**src/rtl/arb_pkg.sv**
```systemverilog
// Shared types and helpers for the round-robin fair arbiter.
// Holds the requester mask type, the two-state FSM encoding and the index-width helper.
// Pure declarations: no logic, no latency, no flow control.
package arb_pkg;

  // Default client count used by the arbiter top.
  localparam int ARB_NUM_REQ = 4;

  // Requester mask at the default client count.
  typedef logic [ARB_NUM_REQ-1:0] req_mask_t;

  // Arbiter ownership state.
  typedef enum logic {
    IDLE  = 1'b0,
    OWNED = 1'b1
  } state_e;

  // Width of a client index. Never returns less than 1, so a 2-client build still gets a real bus.
  function automatic int idx_w(input int n);
    return (n <= 2) ? 1 : $clog2(n);
  endfunction

endpackage

```
**src/rtl/rr_fair_arbiter_rr_pick.sv**
```systemverilog
// Combinational rotating-priority picker: first set bit of i_mask at or above i_start, wrapping to 0.
// Latency: zero cycles (pure combinational).
// Backpressure: none; o_found is low when i_mask is empty, and then o_onehot/o_idx are zero.
//   i_mask   : candidate mask
//   i_start  : highest-priority index (must be < N)
//   o_onehot : one-hot winner
//   o_idx    : winner index
//   o_found  : any candidate present
module rr_pick #(
  parameter int N  = 4,
  parameter int IW = 2
) (
  input  logic [N-1:0]  i_mask,
  input  logic [IW-1:0] i_start,
  output logic [N-1:0]  o_onehot,
  output logic [IW-1:0] o_idx,
  output logic          o_found
);

  logic [N-1:0] w_upper;  // candidates at or above the start pointer
  logic [N-1:0] w_sel;    // the half of the ring searched lowest-first

  always_comb begin
    w_upper  = '0;
    w_sel    = '0;
    o_onehot = '0;
    o_idx    = '0;
    o_found  = |i_mask;
    for (int i = 0; i < N; i++) begin
      w_upper[i] = i_mask[i] && (IW'(i) >= i_start);
    end
    // Anything at/above the pointer beats the wrapped-around low part.
    w_sel = (|w_upper) ? w_upper : i_mask;
    // Scan downward so the lowest set bit is the last one written.
    for (int i = N - 1; i >= 0; i--) begin
      if (w_sel[i]) begin
        o_onehot    = '0;
        o_onehot[i] = 1'b1;
        o_idx       = IW'(i);
      end
    end
  end

endmodule

```
**src/rtl/rr_fair_arbiter.sv**
```systemverilog
// Round-robin arbiter with bounded hold time; optional age-based escalation under ARB_AGING_EN.
// Latency: one cycle from sampled request to registered grant; handoff is back-to-back.
// Backpressure: a waiting client is served within (N-1)*HOLD_MAX+1 cycles; an owner is preempted after HOLD_MAX cycles only if someone else is waiting.
//   clk, rst_n  : clock, asynchronous active-low reset
//   req         : per-client request level
//   grant       : registered one-hot grant (or zero); grant_valid = |grant; grant_id = owner index (0 when idle)
//   aged        : per-client wait counter at MAX_WAIT (constant 0 without ARB_AGING_EN)
module rr_fair_arbiter
  import arb_pkg::*;
#(
  parameter int NUM_REQUESTERS = ARB_NUM_REQ,
  parameter int HOLD_MAX       = 4,
  parameter int MAX_WAIT       = 6
) (
  input  logic                             clk,
  input  logic                             rst_n,
  input  logic [NUM_REQUESTERS-1:0]        req,
  output logic [NUM_REQUESTERS-1:0]        grant,
  output logic                             grant_valid,
  output logic [idx_w(NUM_REQUESTERS)-1:0] grant_id,
  output logic [NUM_REQUESTERS-1:0]        aged
);

  localparam int IW = idx_w(NUM_REQUESTERS);
  localparam int HW = $clog2(HOLD_MAX + 1);
  localparam int WW = $clog2(MAX_WAIT + 1);

  localparam logic [IW-1:0] IDX_LAST  = IW'(NUM_REQUESTERS - 1);
  localparam logic [HW-1:0] HOLD_LAST = HW'(HOLD_MAX - 1);
  localparam logic [WW-1:0] WAIT_SAT  = WW'(MAX_WAIT);

  state_e                    r_state,  w_state_nxt;
  logic [NUM_REQUESTERS-1:0] r_grant,  w_grant_nxt;
  logic [IW-1:0]             r_owner,  w_owner_nxt;
  logic [IW-1:0]             r_ptr,    w_ptr_nxt;
  logic [HW-1:0]             r_hold,   w_hold_nxt;

  logic [WW-1:0]             w_wait [NUM_REQUESTERS];
  logic [NUM_REQUESTERS-1:0] w_others;
  logic [NUM_REQUESTERS-1:0] w_aged_pend;
  logic [NUM_REQUESTERS-1:0] w_pick_mask;
  logic [NUM_REQUESTERS-1:0] w_pick_onehot;
  logic [IW-1:0]             w_pick_idx;
  logic                      w_pick_found;
  logic                      w_hold_sat;
  logic                      w_handoff;
  logic [IW-1:0]             w_ptr_after;

`ifdef ARB_AGING_EN
  logic [WW-1:0] r_wait [NUM_REQUESTERS];

  // Counts cycles spent requesting without the grant; any gap or a grant restarts it.
  always_ff @(posedge clk or negedge rst_n) begin
    if (!rst_n) begin
      for (int i = 0; i < NUM_REQUESTERS; i++) r_wait[i] <= '0;
    end else begin
      for (int i = 0; i < NUM_REQUESTERS; i++) begin
        if (req[i] && !r_grant[i]) begin
          if (r_wait[i] != WAIT_SAT) r_wait[i] <= r_wait[i] + WW'(1);
        end else begin
          r_wait[i] <= '0;
        end
      end
    end
  end

  for (genvar g = 0; g < NUM_REQUESTERS; g++) begin : g_wait
    assign w_wait[g] = r_wait[g];
  end
`else
  // No counters: wait is pinned at zero, so aged never fires (MAX_WAIT >= 1).
  for (genvar g = 0; g < NUM_REQUESTERS; g++) begin : g_wait
    assign w_wait[g] = '0;
  end
`endif

  for (genvar g = 0; g < NUM_REQUESTERS; g++) begin : g_aged
    assign aged[g] = (w_wait[g] == WAIT_SAT);
  end

  // Everyone asking except the current owner; in IDLE this is simply req.
  assign w_others    = req & ~r_grant;
  // Only still-requesting non-owners may escalate.
  assign w_aged_pend = aged & w_others;
  assign w_pick_mask = (|w_aged_pend) ? w_aged_pend : w_others;

  rr_pick #(
    .N  (NUM_REQUESTERS),
    .IW (IW)
  ) u_pick (
    .i_mask   (w_pick_mask),
    .i_start  (r_ptr),
    .o_onehot (w_pick_onehot),
    .o_idx    (w_pick_idx),
    .o_found  (w_pick_found)
  );

  assign w_hold_sat  = (r_hold == HOLD_LAST);
  assign w_handoff   = !(|(req & r_grant))
                    || (w_hold_sat && (|w_others))
                    || (|w_aged_pend);
  assign w_ptr_after = (w_pick_idx == IDX_LAST) ? '0 : w_pick_idx + IW'(1);

  always_comb begin
    w_state_nxt = r_state;
    w_grant_nxt = r_grant;
    w_owner_nxt = r_owner;
    w_ptr_nxt   = r_ptr;
    w_hold_nxt  = r_hold;
    case (r_state)
      IDLE: begin
        if (w_pick_found) begin
          w_state_nxt = OWNED;
          w_grant_nxt = w_pick_onehot;
          w_owner_nxt = w_pick_idx;
          w_ptr_nxt   = w_ptr_after;
          w_hold_nxt  = '0;
        end
      end
      OWNED: begin
        if (w_handoff) begin
          if (w_pick_found) begin
            w_grant_nxt = w_pick_onehot;
            w_owner_nxt = w_pick_idx;
            w_ptr_nxt   = w_ptr_after;
            w_hold_nxt  = '0;
          end else begin
            w_state_nxt = IDLE;
            w_grant_nxt = '0;
            w_owner_nxt = '0;
            w_hold_nxt  = '0;
          end
        end else if (!w_hold_sat) begin
          w_hold_nxt = r_hold + HW'(1);
        end
      end
      default: begin
        w_state_nxt = IDLE;
        w_grant_nxt = '0;
        w_owner_nxt = '0;
        w_hold_nxt  = '0;
      end
    endcase
  end

  always_ff @(posedge clk or negedge rst_n) begin
    if (!rst_n) begin
      r_state <= IDLE;
      r_grant <= '0;
      r_owner <= '0;
      r_ptr   <= '0;
      r_hold  <= '0;
    end else begin
      r_state <= w_state_nxt;
      r_grant <= w_grant_nxt;
      r_owner <= w_owner_nxt;
      r_ptr   <= w_ptr_nxt;
      r_hold  <= w_hold_nxt;
    end
  end

  assign grant       = r_grant;
  assign grant_valid = |r_grant;
  assign grant_id    = r_owner;

endmodule
```
**config.mk**
```make
export PLATFORM = ihp-sg13g2
export DESIGN_NAME = rr_fair_arbiter
export DESIGN_NICKNAME = d
export VERILOG_FILES = /design/src/rtl/arb_pkg.sv /design/src/rtl/rr_fair_arbiter_rr_pick.sv /design/src/rtl/rr_fair_arbiter.sv
export SDC_FILE = /design/constraint.sdc
export NUM_CORES = 1
export LEC_CHECK = 0
export ABC_AREA = 1
export BUFFER_PORTS_ARGS = -buffer_cell sg13g2_buf_2
export CAP_MARGIN = 20
export CORE_MARGIN = 24
export CORE_UTILIZATION = 40
export CTS_CLUSTER_DIAMETER = 50
export DETAILED_ROUTE_END_ITERATION = 6
export GPL_TIMING_DRIVEN = 0
export PLACE_DENSITY_LB_ADDON = 0.08
export SYNTH_ARGS = -nofsm -noshare
export SYNTH_HDL_FRONTEND = slang
export SYNTH_HIERARCHICAL = 1
export SYNTH_SLANG_ARGS = --single-unit
```
**constraint.sdc**
```tcl
create_clock -name clk -period 1 [get_ports clk]
set_input_delay 0.05 -clock clk [delete_from_list [all_inputs] [get_ports clk]]
set_output_delay 0.05 -clock clk [all_outputs]
set_load 0.005 [all_outputs]
```
==> results of run 1 <==
-- registers in the layout (all words and copies together) (netlist names) --
signal / count
r_hold: 3
r_state: 1
r_ptr: 2
grant_id: 2
grant: 4
-- cell usage after synthesis --
cell      number
a21oi_1        3
buf_1          4
buf_8          2
dfrbpq_1      12
inv_1          8
inv_2          7
nand2_1       30
nand2_2       15
nand2b_1       1
nand3_1       11
nand4_1        1
nor2_1         4
nor2_2         7
nor2b_1        3
nor2b_2        2
nor3_1         1
nor3_2         1
o21ai_1        4
or4_2          1
tielo          1
xor2_1         1
-- repair_timing --
item / in CTS / in global routing
gates resized for setup: 24 / 21
pin swaps: 8 / 14
setup buffers: 18 / 8
endpoints found under the setup margin: 12 / 13
-- worst max path at each step --
stage / cells past startpoint / end
after floorplan: 10 / r_ptr[1]
after global placement: 10 / r_ptr[1]
after detailed placement: 12 / grant_id[0]
after CTS: 12 / grant[1]
after global routing: 10 / r_ptr[1]
final: 10 / r_ptr[1]
-- logic make-up (layout without fill, tap and decap cells) --
| family | Yosys count | after routing | share of synthesized area [%] |
|---|---|---|---|
| compound gates | 7 | 7 | 4.11 |
| xor+xnor | 1 | 1 | 0.940 |
| buf+inv | 21 | 63 | 11.0 |
| flops | 12 | 12 | 38.1 |
| other cells | 1 | 4 | 0.470 |
| simple gates | 77 | 77 | 45.4 |
-- layout by cell type (no fill, tap or decap) --
| master | n |
|---|---|
| nand2_1 | 17 |
| o21ai_1 | 4 |
| a21oi_2 | 2 |
| xor2_1 | 1 |
| nand4_1 | 1 |
| a21oi_1 | 1 |
| nor2_2 | 8 |
| nor2_1 | 3 |
| inv_1 | 5 |
| buf_1 | 22 |
| nor2b_2 | 3 |
| dfrbpq_1 | 6 |
| nand2_2 | 28 |
| buf_4 | 1 |
| or4_2 | 1 |
| inv_4 | 2 |
| buf_2 | 18 |
| nor3_1 | 1 |
| buf_8 | 7 |
| inv_8 | 1 |
| nor3_2 | 1 |
| nor2b_1 | 2 |
| tielo | 4 |
| nand2b_1 | 1 |
| nand3_1 | 11 |
| inv_2 | 7 |
| dfrbpq_2 | 6 |
-- layout make-up --
type / count / area share (%)
Buffer: 6 / 3.64
Clock buffer: 4 / 1.65
Inverter: 15 / 5.64
Multi-Input combinational cell: 85 / 40.3
Sequential cell: 12 / 28.6
Tie cell: 4 / 1.39
Timing Repair Buffer: 38 / 18.7
-- critical path, stage by stage (launching register included) --
cell and delay [ns]:
dfrbpq_2 0.21, nor2_2 0.09, inv_2 0.05, nor3_2 0.08, nor2_1 0.05, nand3_1 0.06, nand3_1 0.11, nor2b_2 0.09
xor2_1 0.13, nand3_1 0.08, nand2_1 0.05
-- power by group --
group | switching [uW] | internal, uW
Clock | 96.5 | 71.2
Combinational | 554 | 576
Sequential | 96.6 | 896
Total | 747 | 1540
-- routing by layer --
layer   vias to the layer above  share of wire (%)  track usage [%]
Metal1                      461                  -                -
Metal2                      350                 55             9.63
Metal3                       16                 42             6.09
Metal4                        0                2.1                0
Metal5                        -                  0                0
-- stage by stage --
step	hold slack [ns]	TNS [ns]	instances	area, um^2	utilization, %
floorplan	0.147	-0.0439	122	1580	-
global placement	0.280	-1.12	134	1690	48.1
detailed placement	0.285	-2.68	138	1720	48.9
CTS	0.191	-0.637	159	1980	56.3
global route	0.187	-1.19	164	2090	59.6
finish	0.187	-0.377	164	2090	59.6
==> results.py, run 1 <==
metrics = {
    "outcome": {
        "outcome": "finished with violations",
        "failed_checks": "setup timing",
    },
    "finish": {
        "multi_input_area_um2": 844,
        "n_fill_cell": 195,
        "final_nets": 171,
        "syn2layout_area_growth_pct": 35.5,
        "seq_area_um2": 599,
        "diodes": 0,
        "drive_gt1_share_pct": 51.8,
    },
    "grt": {
        "grt_first_pass_wirelength_um": 5230,
        "grt_max_degree": 9,
        "grt_pass1_vias": 844,
        "antenna_found_initial": 0,
        "overflow": 0,
        "track_usage_pct": 3.83,
    },
    "hold_path": {
        "hold_class": "in -> async",
    },
    "setup_path": {
        "crit_fanout": 2,
        "critPathKind": "reg -> reg",
        "start_kind": "flop",
        "required_ns": 1.06,
        "r2r-end": "r_ptr[1]",
        "end_kind": "flop",
        "r2r-start": "grant[0]",
        "cp.arrival_ns": 1.15,
        "r2r_cells": 10,
        "regToRegSetupSlack_ns": -0.09,
        "crit_start": "grant[0]",
    },
    "synthesis": {
        "synth_area_leaders": "dfrbpq_1 (38%), nand2_1 (14%), nand2_2 (11%)",
        "avgSynthCellArea_um2": 13.0,
        "yosysTopAreaCell": "dfrbpq_1",
        "syn_area_um2": 1540,
        "synth_top_area_share_pct": 38.1,
        "synthCells": 119,
        "ys_ff_latch": 12,
        "yosysWarnings": 4,
        "synth_cell_type_count": 21,
        "ys_seq_area_share_pct": 38.1,
    },
    "timing": {
        "fmax_mhz": 918,
        "fanout_violations": 0,
        "rsz0062_at_grt": "yes",
        "worst_pin_slew_ns": 0.232,
        "max_slew_margin_pct": 90.7,
        "setup_viol_count_final": 8,
        "drv_slew": 0,
        "min_period_ns": 1.09,
        "hold_viol": 0,
        "period_share_pct": 109,
        "setup_ws_ns": -0.0894,
        "fin_skew_ns": 0.00776,
    },
    "clock_tree": {
        "ctsHoldBuffers": 0,
        "clk_path_buf_depth": 2,
        "root_buffer": "buf_2",
        "path_clk_slew_ns": 0.07,
        "cts_tree": "done",
        "numClockSinks": 12,
        "cts_buffers": 3,
        "clk_latency_ns": 0.17,
        "htree_levels": 1,
    },
    "drt": {
        "dr_wl_metal4_um": 67,
        "wl_metal3_um": 1360,
        "wirelength_um": 3210,
        "num_vias": 827,
        "wl_per_cell_um": 19.5,
        "metal2Wirelength_um": 1780,
        "initialDrtViolationCount": 48,
        "drc": 0,
        "drtPass1Iterations": 4,
        "antenna_left": 0,
        "vias_per_cell": 5.04,
    },
    "die": {
        "die_w_um": 110,
        "core_um2": 3510,
        "initial_core_util_pct": 44.0,
        "ios": 17,
        "row_count": 15,
        "die-area_um2": 12100,
        "taps": 0,
        "fp.dieH_um": 110,
    },
    "power_and_ir_drop": {
        "vdd_drop_max_mv": 27.7,
        "p_leak_uw": 0.104,
        "cellPowerDensity_nw_per_um2": 1090,
        "total_power_uw": 2290,
    },
    "placed_design": {
        "place_congestion": 0.513,
        "dp_slack_ns": -0.295,
        "numPortBuffers": 12,
        "dpl.hpwl_um": 2250,
    },
    "flow_run": {
        "drv_cap": 0,
    },
}
Power figures use the tool's default switching activity.
==> run 2, diff against run 1 <==
--- a/config.mk
+++ b/config.mk
@@ -10,9 +10,10 @@
 export CAP_MARGIN = 20
 export CORE_MARGIN = 24
 export CORE_UTILIZATION = 40
+export CTS_BUF_LIST = sg13g2_buf_4 sg13g2_buf_8 sg13g2_buf_16
 export CTS_CLUSTER_DIAMETER = 50
+export CTS_CLUSTER_SIZE = 8
 export DETAILED_ROUTE_END_ITERATION = 6
-export GPL_TIMING_DRIVEN = 0
 export PLACE_DENSITY_LB_ADDON = 0.08
 export SYNTH_ARGS = -nofsm -noshare
 export SYNTH_HDL_FRONTEND = slang
==> run 2 against run 1 <==
  * The flow still finishes with violations (setup timing)
  * Combinational power fell by 4%
  * Register-to-register slack improved by 0.03 ns
  * Die area did not move
  * Via count rose by 3.7%
  * Cell area fell by 3.6%
  * First-iteration DRC count fell by 13%
  * Core utilization fell by 2.1 points
  * Largest cell class unchanged
  * Highest routed layer unchanged
==> results.py, run 2 (synthesis gave the netlist of run 1 again) <==
metrics = {
    "die": {
        "die-area_um2": 12100,
        "ios": 17,
        "taps": 0,
        "core_um2": 3510,
        "die_w_um": 110,
        "initial_core_util_pct": 44.0,
        "fp.dieH_um": 110,
        "row_count": 15,
    },
    "flow_run": {
        "drv_cap": 0,
    },
    "drt": {
        "wl_per_cell_um": 18.9,
        "metal2Wirelength_um": 1700,
        "drtPass1Iterations": 4,
        "dr_wl_metal4_um": 31,
        "wl_metal3_um": 1450,
        "antenna_left": 0,
        "wirelength_um": 3180,
        "num_vias": 858,
        "initialDrtViolationCount": 42,
        "vias_per_cell": 5.11,
        "drc": 0,
    },
    "setup_path": {
        "start_kind": "flop",
        "cpMostUsedCell": "nand3_1",
        "crit_family": "simple AND/OR/NAND/NOR gates",
        "path_cells": "nor2_2, inv_2, nor3_2, nor2_2, nand3_1, nand3_1, nor2b_1, xor2_1, nand3_1, nand2_1",
        "r2r_cells": 10,
        "slowest_stage": "dfrbpq_2",
        "crit_buf_inv": 1,
        "critPathKind": "reg -> reg",
        "end_kind": "flop",
        "slowest_delay_ns": 0.20,
        "cp.arrival_ns": 1.12,
        "cp.depth": 10,
        "r2r-start": "grant[0]",
        "crit_start": "grant[0]",
        "required_ns": 1.06,
        "crit_fanout": 2,
    },
    "clock_tree": {
        "clk_latency_ns": 0.17,
        "ctsHoldBuffers": 0,
        "htree_levels": 1,
        "numClockSinks": 12,
        "cts_tree": "done",
        "path_clk_slew_ns": 0.05,
        "clk_path_buf_depth": 2,
        "cts_buffers": 3,
        "root_buffer": "buf_4",
    },
    "power_and_ir_drop": {
        "power_frac_clock_pct": 9.7,
        "vdd_drop_max_mv": 7.35,
        "p_leak_uw": 0.100,
        "pwr-share-comb_pct": 47.2,
        "p_switching_uw": 741,
        "total_power_uw": 2280,
        "internal-power_uw": 1540,
        "pwr-share-seq_pct": 43.1,
        "cellPowerDensity_nw_per_um2": 1130,
        "switching_share_pct": 32.5,
    },
    "grt": {
        "grt_pass1_vias": 857,
        "antenna_found_initial": 0,
        "track_usage_pct": 3.64,
        "grt_max_degree": 9,
        "overflow": 0,
        "grt_first_pass_wirelength_um": 5030,
    },
    "finish": {
        "final_util_pct": 57.5,
        "largest_reg_flops": 4,
        "layout_common_cells": "buf_1 (28), nand2_2 (23), nand2_1 (22), buf_2 (18), nand3_1 (11)",
        "syn2layout_area_growth_pct": 30.7,
        "final_nets": 175,
        "drive_gt1_share_pct": 47.0,
        "layout_commonest_cell": "buf_1",
        "diodes": 0,
    },
    "timing": {
        "hold_viol": 0,
        "worst_pin_slew_ns": 0.179,
        "period_share_pct": 106,
        "drv_slew": 0,
        "setup_ws_ns": -0.0623,
        "rsz0062_at_grt": "yes",
        "max_slew_margin_pct": 92.9,
        "setup_viol_count_final": 5,
        "fin_skew_ns": 0.00380,
        "min_period_ns": 1.06,
        "fmax_mhz": 941,
        "holdWs_ns": 0.116,
        "fanout_violations": 0,
    },
    "placed_design": {
        "place_congestion": 0.520,
        "dpl.hpwl_um": 2540,
        "numPortBuffers": 12,
    },
    "hold_path": {
        "hold_class": "in -> async",
    },
    "outcome": {
        "outcome": "finished with violations",
        "failed_checks": "setup timing",
    },
}
-- run 2: changes by cell type in the layout (fill, tap and decap cells not counted), sizes merged --
cell and delta:
buf +3, inv +1
-- run 2: area by class of cell --
class,count,area [um^2]
clock buffer,3,43.5
multi-input combinational,85,827
tie,4,29.0
fill,224,1490
clock inverter,1,5.44
sequential,12,599
timing repair buffer,48,405
inverter,15,109
-- run 2: power by group through the flow --
stage	registers (uW)	logic (uW)	clock network [uW]
2_1_floorplan	988	598	0
3_3_place_gp	978	905	0
3_5_place_dp	983	925	0
4_1_cts	978	953	224
5_1_grt	994	1210	247
6_report	983	1080	220
-- run 2: per-stage QoR --
stage          cells  setup TNS (ns)  area, um^2  setup WS [ns]
3_3_place_gp     155         -0.0657        1820        -0.0159
6_report         168          -0.141        2020        -0.0623
5_1_grt          168          -0.862        2020         -0.186
3_5_place_dp     155          -0.262        1820        -0.0466
4_1_cts          161         -0.0832        1890        -0.0421
2_1_floorplan    122         -0.0439        1580        -0.0439
-- run 2: worst register-to-register path: stages (launching register included) --
cell and delay, ns:
dfrbpq_2 0.20, nor2_2 0.07, inv_2 0.04, nor3_2 0.09, nor2_2 0.05, nand3_1 0.07
nand3_1 0.10, nor2b_1 0.11, xor2_1 0.12, nand3_1 0.08, nand2_1 0.04
-- run 2: worst paths after layout --
check / end / slack (ns)
min reg2reg: grant_id[0] / 0.29
min: r_hold[2] / 0.12
max in group asynchronous: grant[1] / 0.63
max reg2reg: r_ptr[1] / -0.06
min in group clk: r_state / 0.28
max: r_ptr[1] / -0.06
-- run 2: timing repair --
item / CTS / global route
resized for setup: 2 / 23
hold endpoints to repair: 0 / 0
pin swaps: 11 / 8
setup buffers: 2 / 9
endpoints found under the setup margin: 10 / 11
-- run 2: per-layer routing --
metal | part of all wire [%] | vias up | track usage, %
Metal4 | 0.97 | 0 | 0
Metal5 | 0 | - | 0
Metal3 | 45 | 10 | 6.06
Metal1 | - | 471 | -
Metal2 | 54 | 377 | 8.78
==> run 3, diff against run 2 <==
--- a/config.mk
+++ b/config.mk
@@ -15,6 +15,7 @@
 export CTS_CLUSTER_SIZE = 8
 export DETAILED_ROUTE_END_ITERATION = 6
 export PLACE_DENSITY_LB_ADDON = 0.08
+export SETUP_SLACK_MARGIN = 0.4
 export SYNTH_ARGS = -nofsm -noshare
 export SYNTH_HDL_FRONTEND = slang
 export SYNTH_HIERARCHICAL = 1
==> run 3 against run 2 <==
  * The run still ends with setup timing unresolved
  * Non-clock buffer count increased by 4
  * Register-to-register slack got worse by 0.06 ns
  * Sequential share of layout area decreased by 1.6 points
  * Fmax decreased by 5.3%
  * Die area unchanged
  * Hold slack got worse by 0.034 ns
  * Cell count increased by 2.4%
  * Global-route usage increased by 0.15 points
  * Critical path type unchanged
  * Critical endpoint is now r_hold[0]
  * Largest power group unchanged
  * Highest routed layer unchanged
==> results.py, run 3 (synthesis gave the netlist of run 1 again) <==
metrics = {
    "outcome": {
        "outcome": "finished with violations",
        "failed_checks": "setup timing",
    },
    "setup_path": {
        "path_cells": "inv_2, nand2_2, buf_1, buf_1, buf_1, buf_1, buf_1, buf_1, o21ai_1, nor2_2, nand3_1, nand2_2, nand2_1, nand2_1",
        "r2r_cells": 14,
        "required_ns": 1.06,
        "crit_family": "buffers and inverters",
        "slowest_stage": "dfrbpq_2",
        "cpMostUsedCell": "buf_1",
        "cp.arrival_ns": 1.18,
        "r2r-start": "grant[3]",
        "cp.depth": 14,
        "crit_buf_inv": 7,
        "start_kind": "flop",
        "crit_fanout": 2,
        "slowest_delay_ns": 0.19,
        "critPathKind": "reg -> reg",
        "end_kind": "flop",
        "crit_start": "grant[3]",
    },
    "timing": {
        "setup_viol_count_final": 10,
        "rsz0062_at_grt": "yes",
        "fmax_mhz": 892,
        "fin_skew_ns": 0.000973,
        "drv_slew": 0,
        "setup_ws_ns": -0.121,
        "min_period_ns": 1.12,
        "max_slew_margin_pct": 93.5,
        "fanout_violations": 0,
        "period_share_pct": 112,
        "worst_pin_slew_ns": 0.164,
        "hold_viol": 0,
    },
    "drt": {
        "wirelength_um": 3190,
        "wl_per_cell_um": 18.5,
        "antenna_left": 0,
        "initialDrtViolationCount": 35,
        "drtPass1Iterations": 4,
        "drc": 0,
        "vias_per_cell": 5.03,
        "num_vias": 865,
    },
    "clock_tree": {
        "htree_levels": 1,
        "cts_buffers": 3,
        "clk_path_buf_depth": 2,
        "root_buffer": "buf_4",
        "path_clk_slew_ns": 0.05,
        "clk_latency_ns": 0.17,
        "cts_tree": "done",
        "numClockSinks": 12,
    },
    "die": {
        "initial_core_util_pct": 44.0,
        "taps": 0,
        "ios": 17,
        "fp.dieH_um": 110,
        "die_w_um": 110,
        "die-area_um2": 12100,
        "row_count": 15,
        "core_um2": 3510,
    },
    "finish": {
        "final_util_pct": 60.5,
        "final_nets": 179,
        "largest_reg_flops": 4,
        "syn2layout_area_growth_pct": 37.5,
        "drive_gt1_share_pct": 44.2,
        "n_fill_cell": 208,
        "layout_commonest_cell": "buf_1",
        "fin_area_um2": 2120,
        "diodes": 0,
        "layout_common_cells": "buf_1 (31), nand2_2 (23), nand2_1 (22), buf_2 (14), nand3_1 (11)",
    },
    "placed_design": {
        "dpl.hpwl_um": 2480,
        "dp_slack_ns": -0.0891,
        "place_area_um2": 1830,
        "numPortBuffers": 12,
        "place_congestion": 0.501,
    },
    "grt": {
        "grt_max_degree": 9,
        "grt_pass1_vias": 859,
        "grt_first_pass_wirelength_um": 5190,
        "antenna_found_initial": 0,
        "track_usage_pct": 3.79,
        "overflow": 0,
    },
    "power_and_ir_drop": {
        "vdd_drop_max_mv": 20.7,
        "p_leak_uw": 0.0991,
        "cellPowerDensity_nw_per_um2": 1110,
    },
    "flow_run": {
        "drv_cap": 0,
    },
    "hold_path": {
        "hold_class": "in -> async",
    },
}
run 3: worst register-to-register path: cells and delay by family (launching register included):
family                 cells  stage delay [ns]
buffers and inverters      7             0.42
AND/OR/NAND/NOR            6             0.32
flip-flops                 1             0.19
AO/OA/AOI/OAI              1             0.07
run 3: final cells by class:
type	instances	area [um^2]	area share [%]
Tie cell	4	29.0	1.37
Clock inverter	1	5.44	0.256
Multi-Input combinational cell	85	826	38.9
Timing Repair Buffer	52	517	24.4
Sequential cell	12	595	28.0
Clock buffer	3	43.5	2.05
Inverter	15	107	5.04
run 3: routing by layer:
layer	vias to the layer above	GRT usage, %	wire, um
Metal1	477	-	-
Metal2	369	10.3	1780
Metal3	19	5.44	1330
Metal4	0	0	78
Metal5	-	0	0
run 3: worst paths after layout:
| path | end | slack [ns] |
|---|---|---|
| worst min register to register | grant_id[1] | 0.30 |
| max in group asynchronous | grant[0] | 0.71 |
| worst max register to register | r_hold[0] | -0.12 |
| worst max-delay path | r_hold[0] | -0.12 |
| min in group clk | r_hold[2] | 0.28 |
| worst min-delay path | grant_id[1] | 0.08 |
run 3: what timing repair did:
action | in CTS | in global routing
hold buffers | 0 | 0
resized for setup | 13 | 13
setup endpoints to repair | 17 | 17
setup buffers | 11 | 2
pin swaps | 12 | 9
run 3: where the power goes:
part	total, uW	internal [uW]	switching (uW)
Clock	221	114	107
Sequential	986	893	93.0
Combinational	1160	606	554
Total	2370	1610	754
run 3: per-stage QoR:
step	hold WS [ns]	std cells	setup TNS, ns	power, uW
after floorplan	0.147	122	-0.0422	1590
after global placement	0.263	155	-0.0163	1890
after detailed placement	0.264	155	-0.125	1910
after CTS	0.0795	170	-0.617	2240
after global routing	0.0756	172	-1.95	2550
final	0.0821	172	-0.742	2370
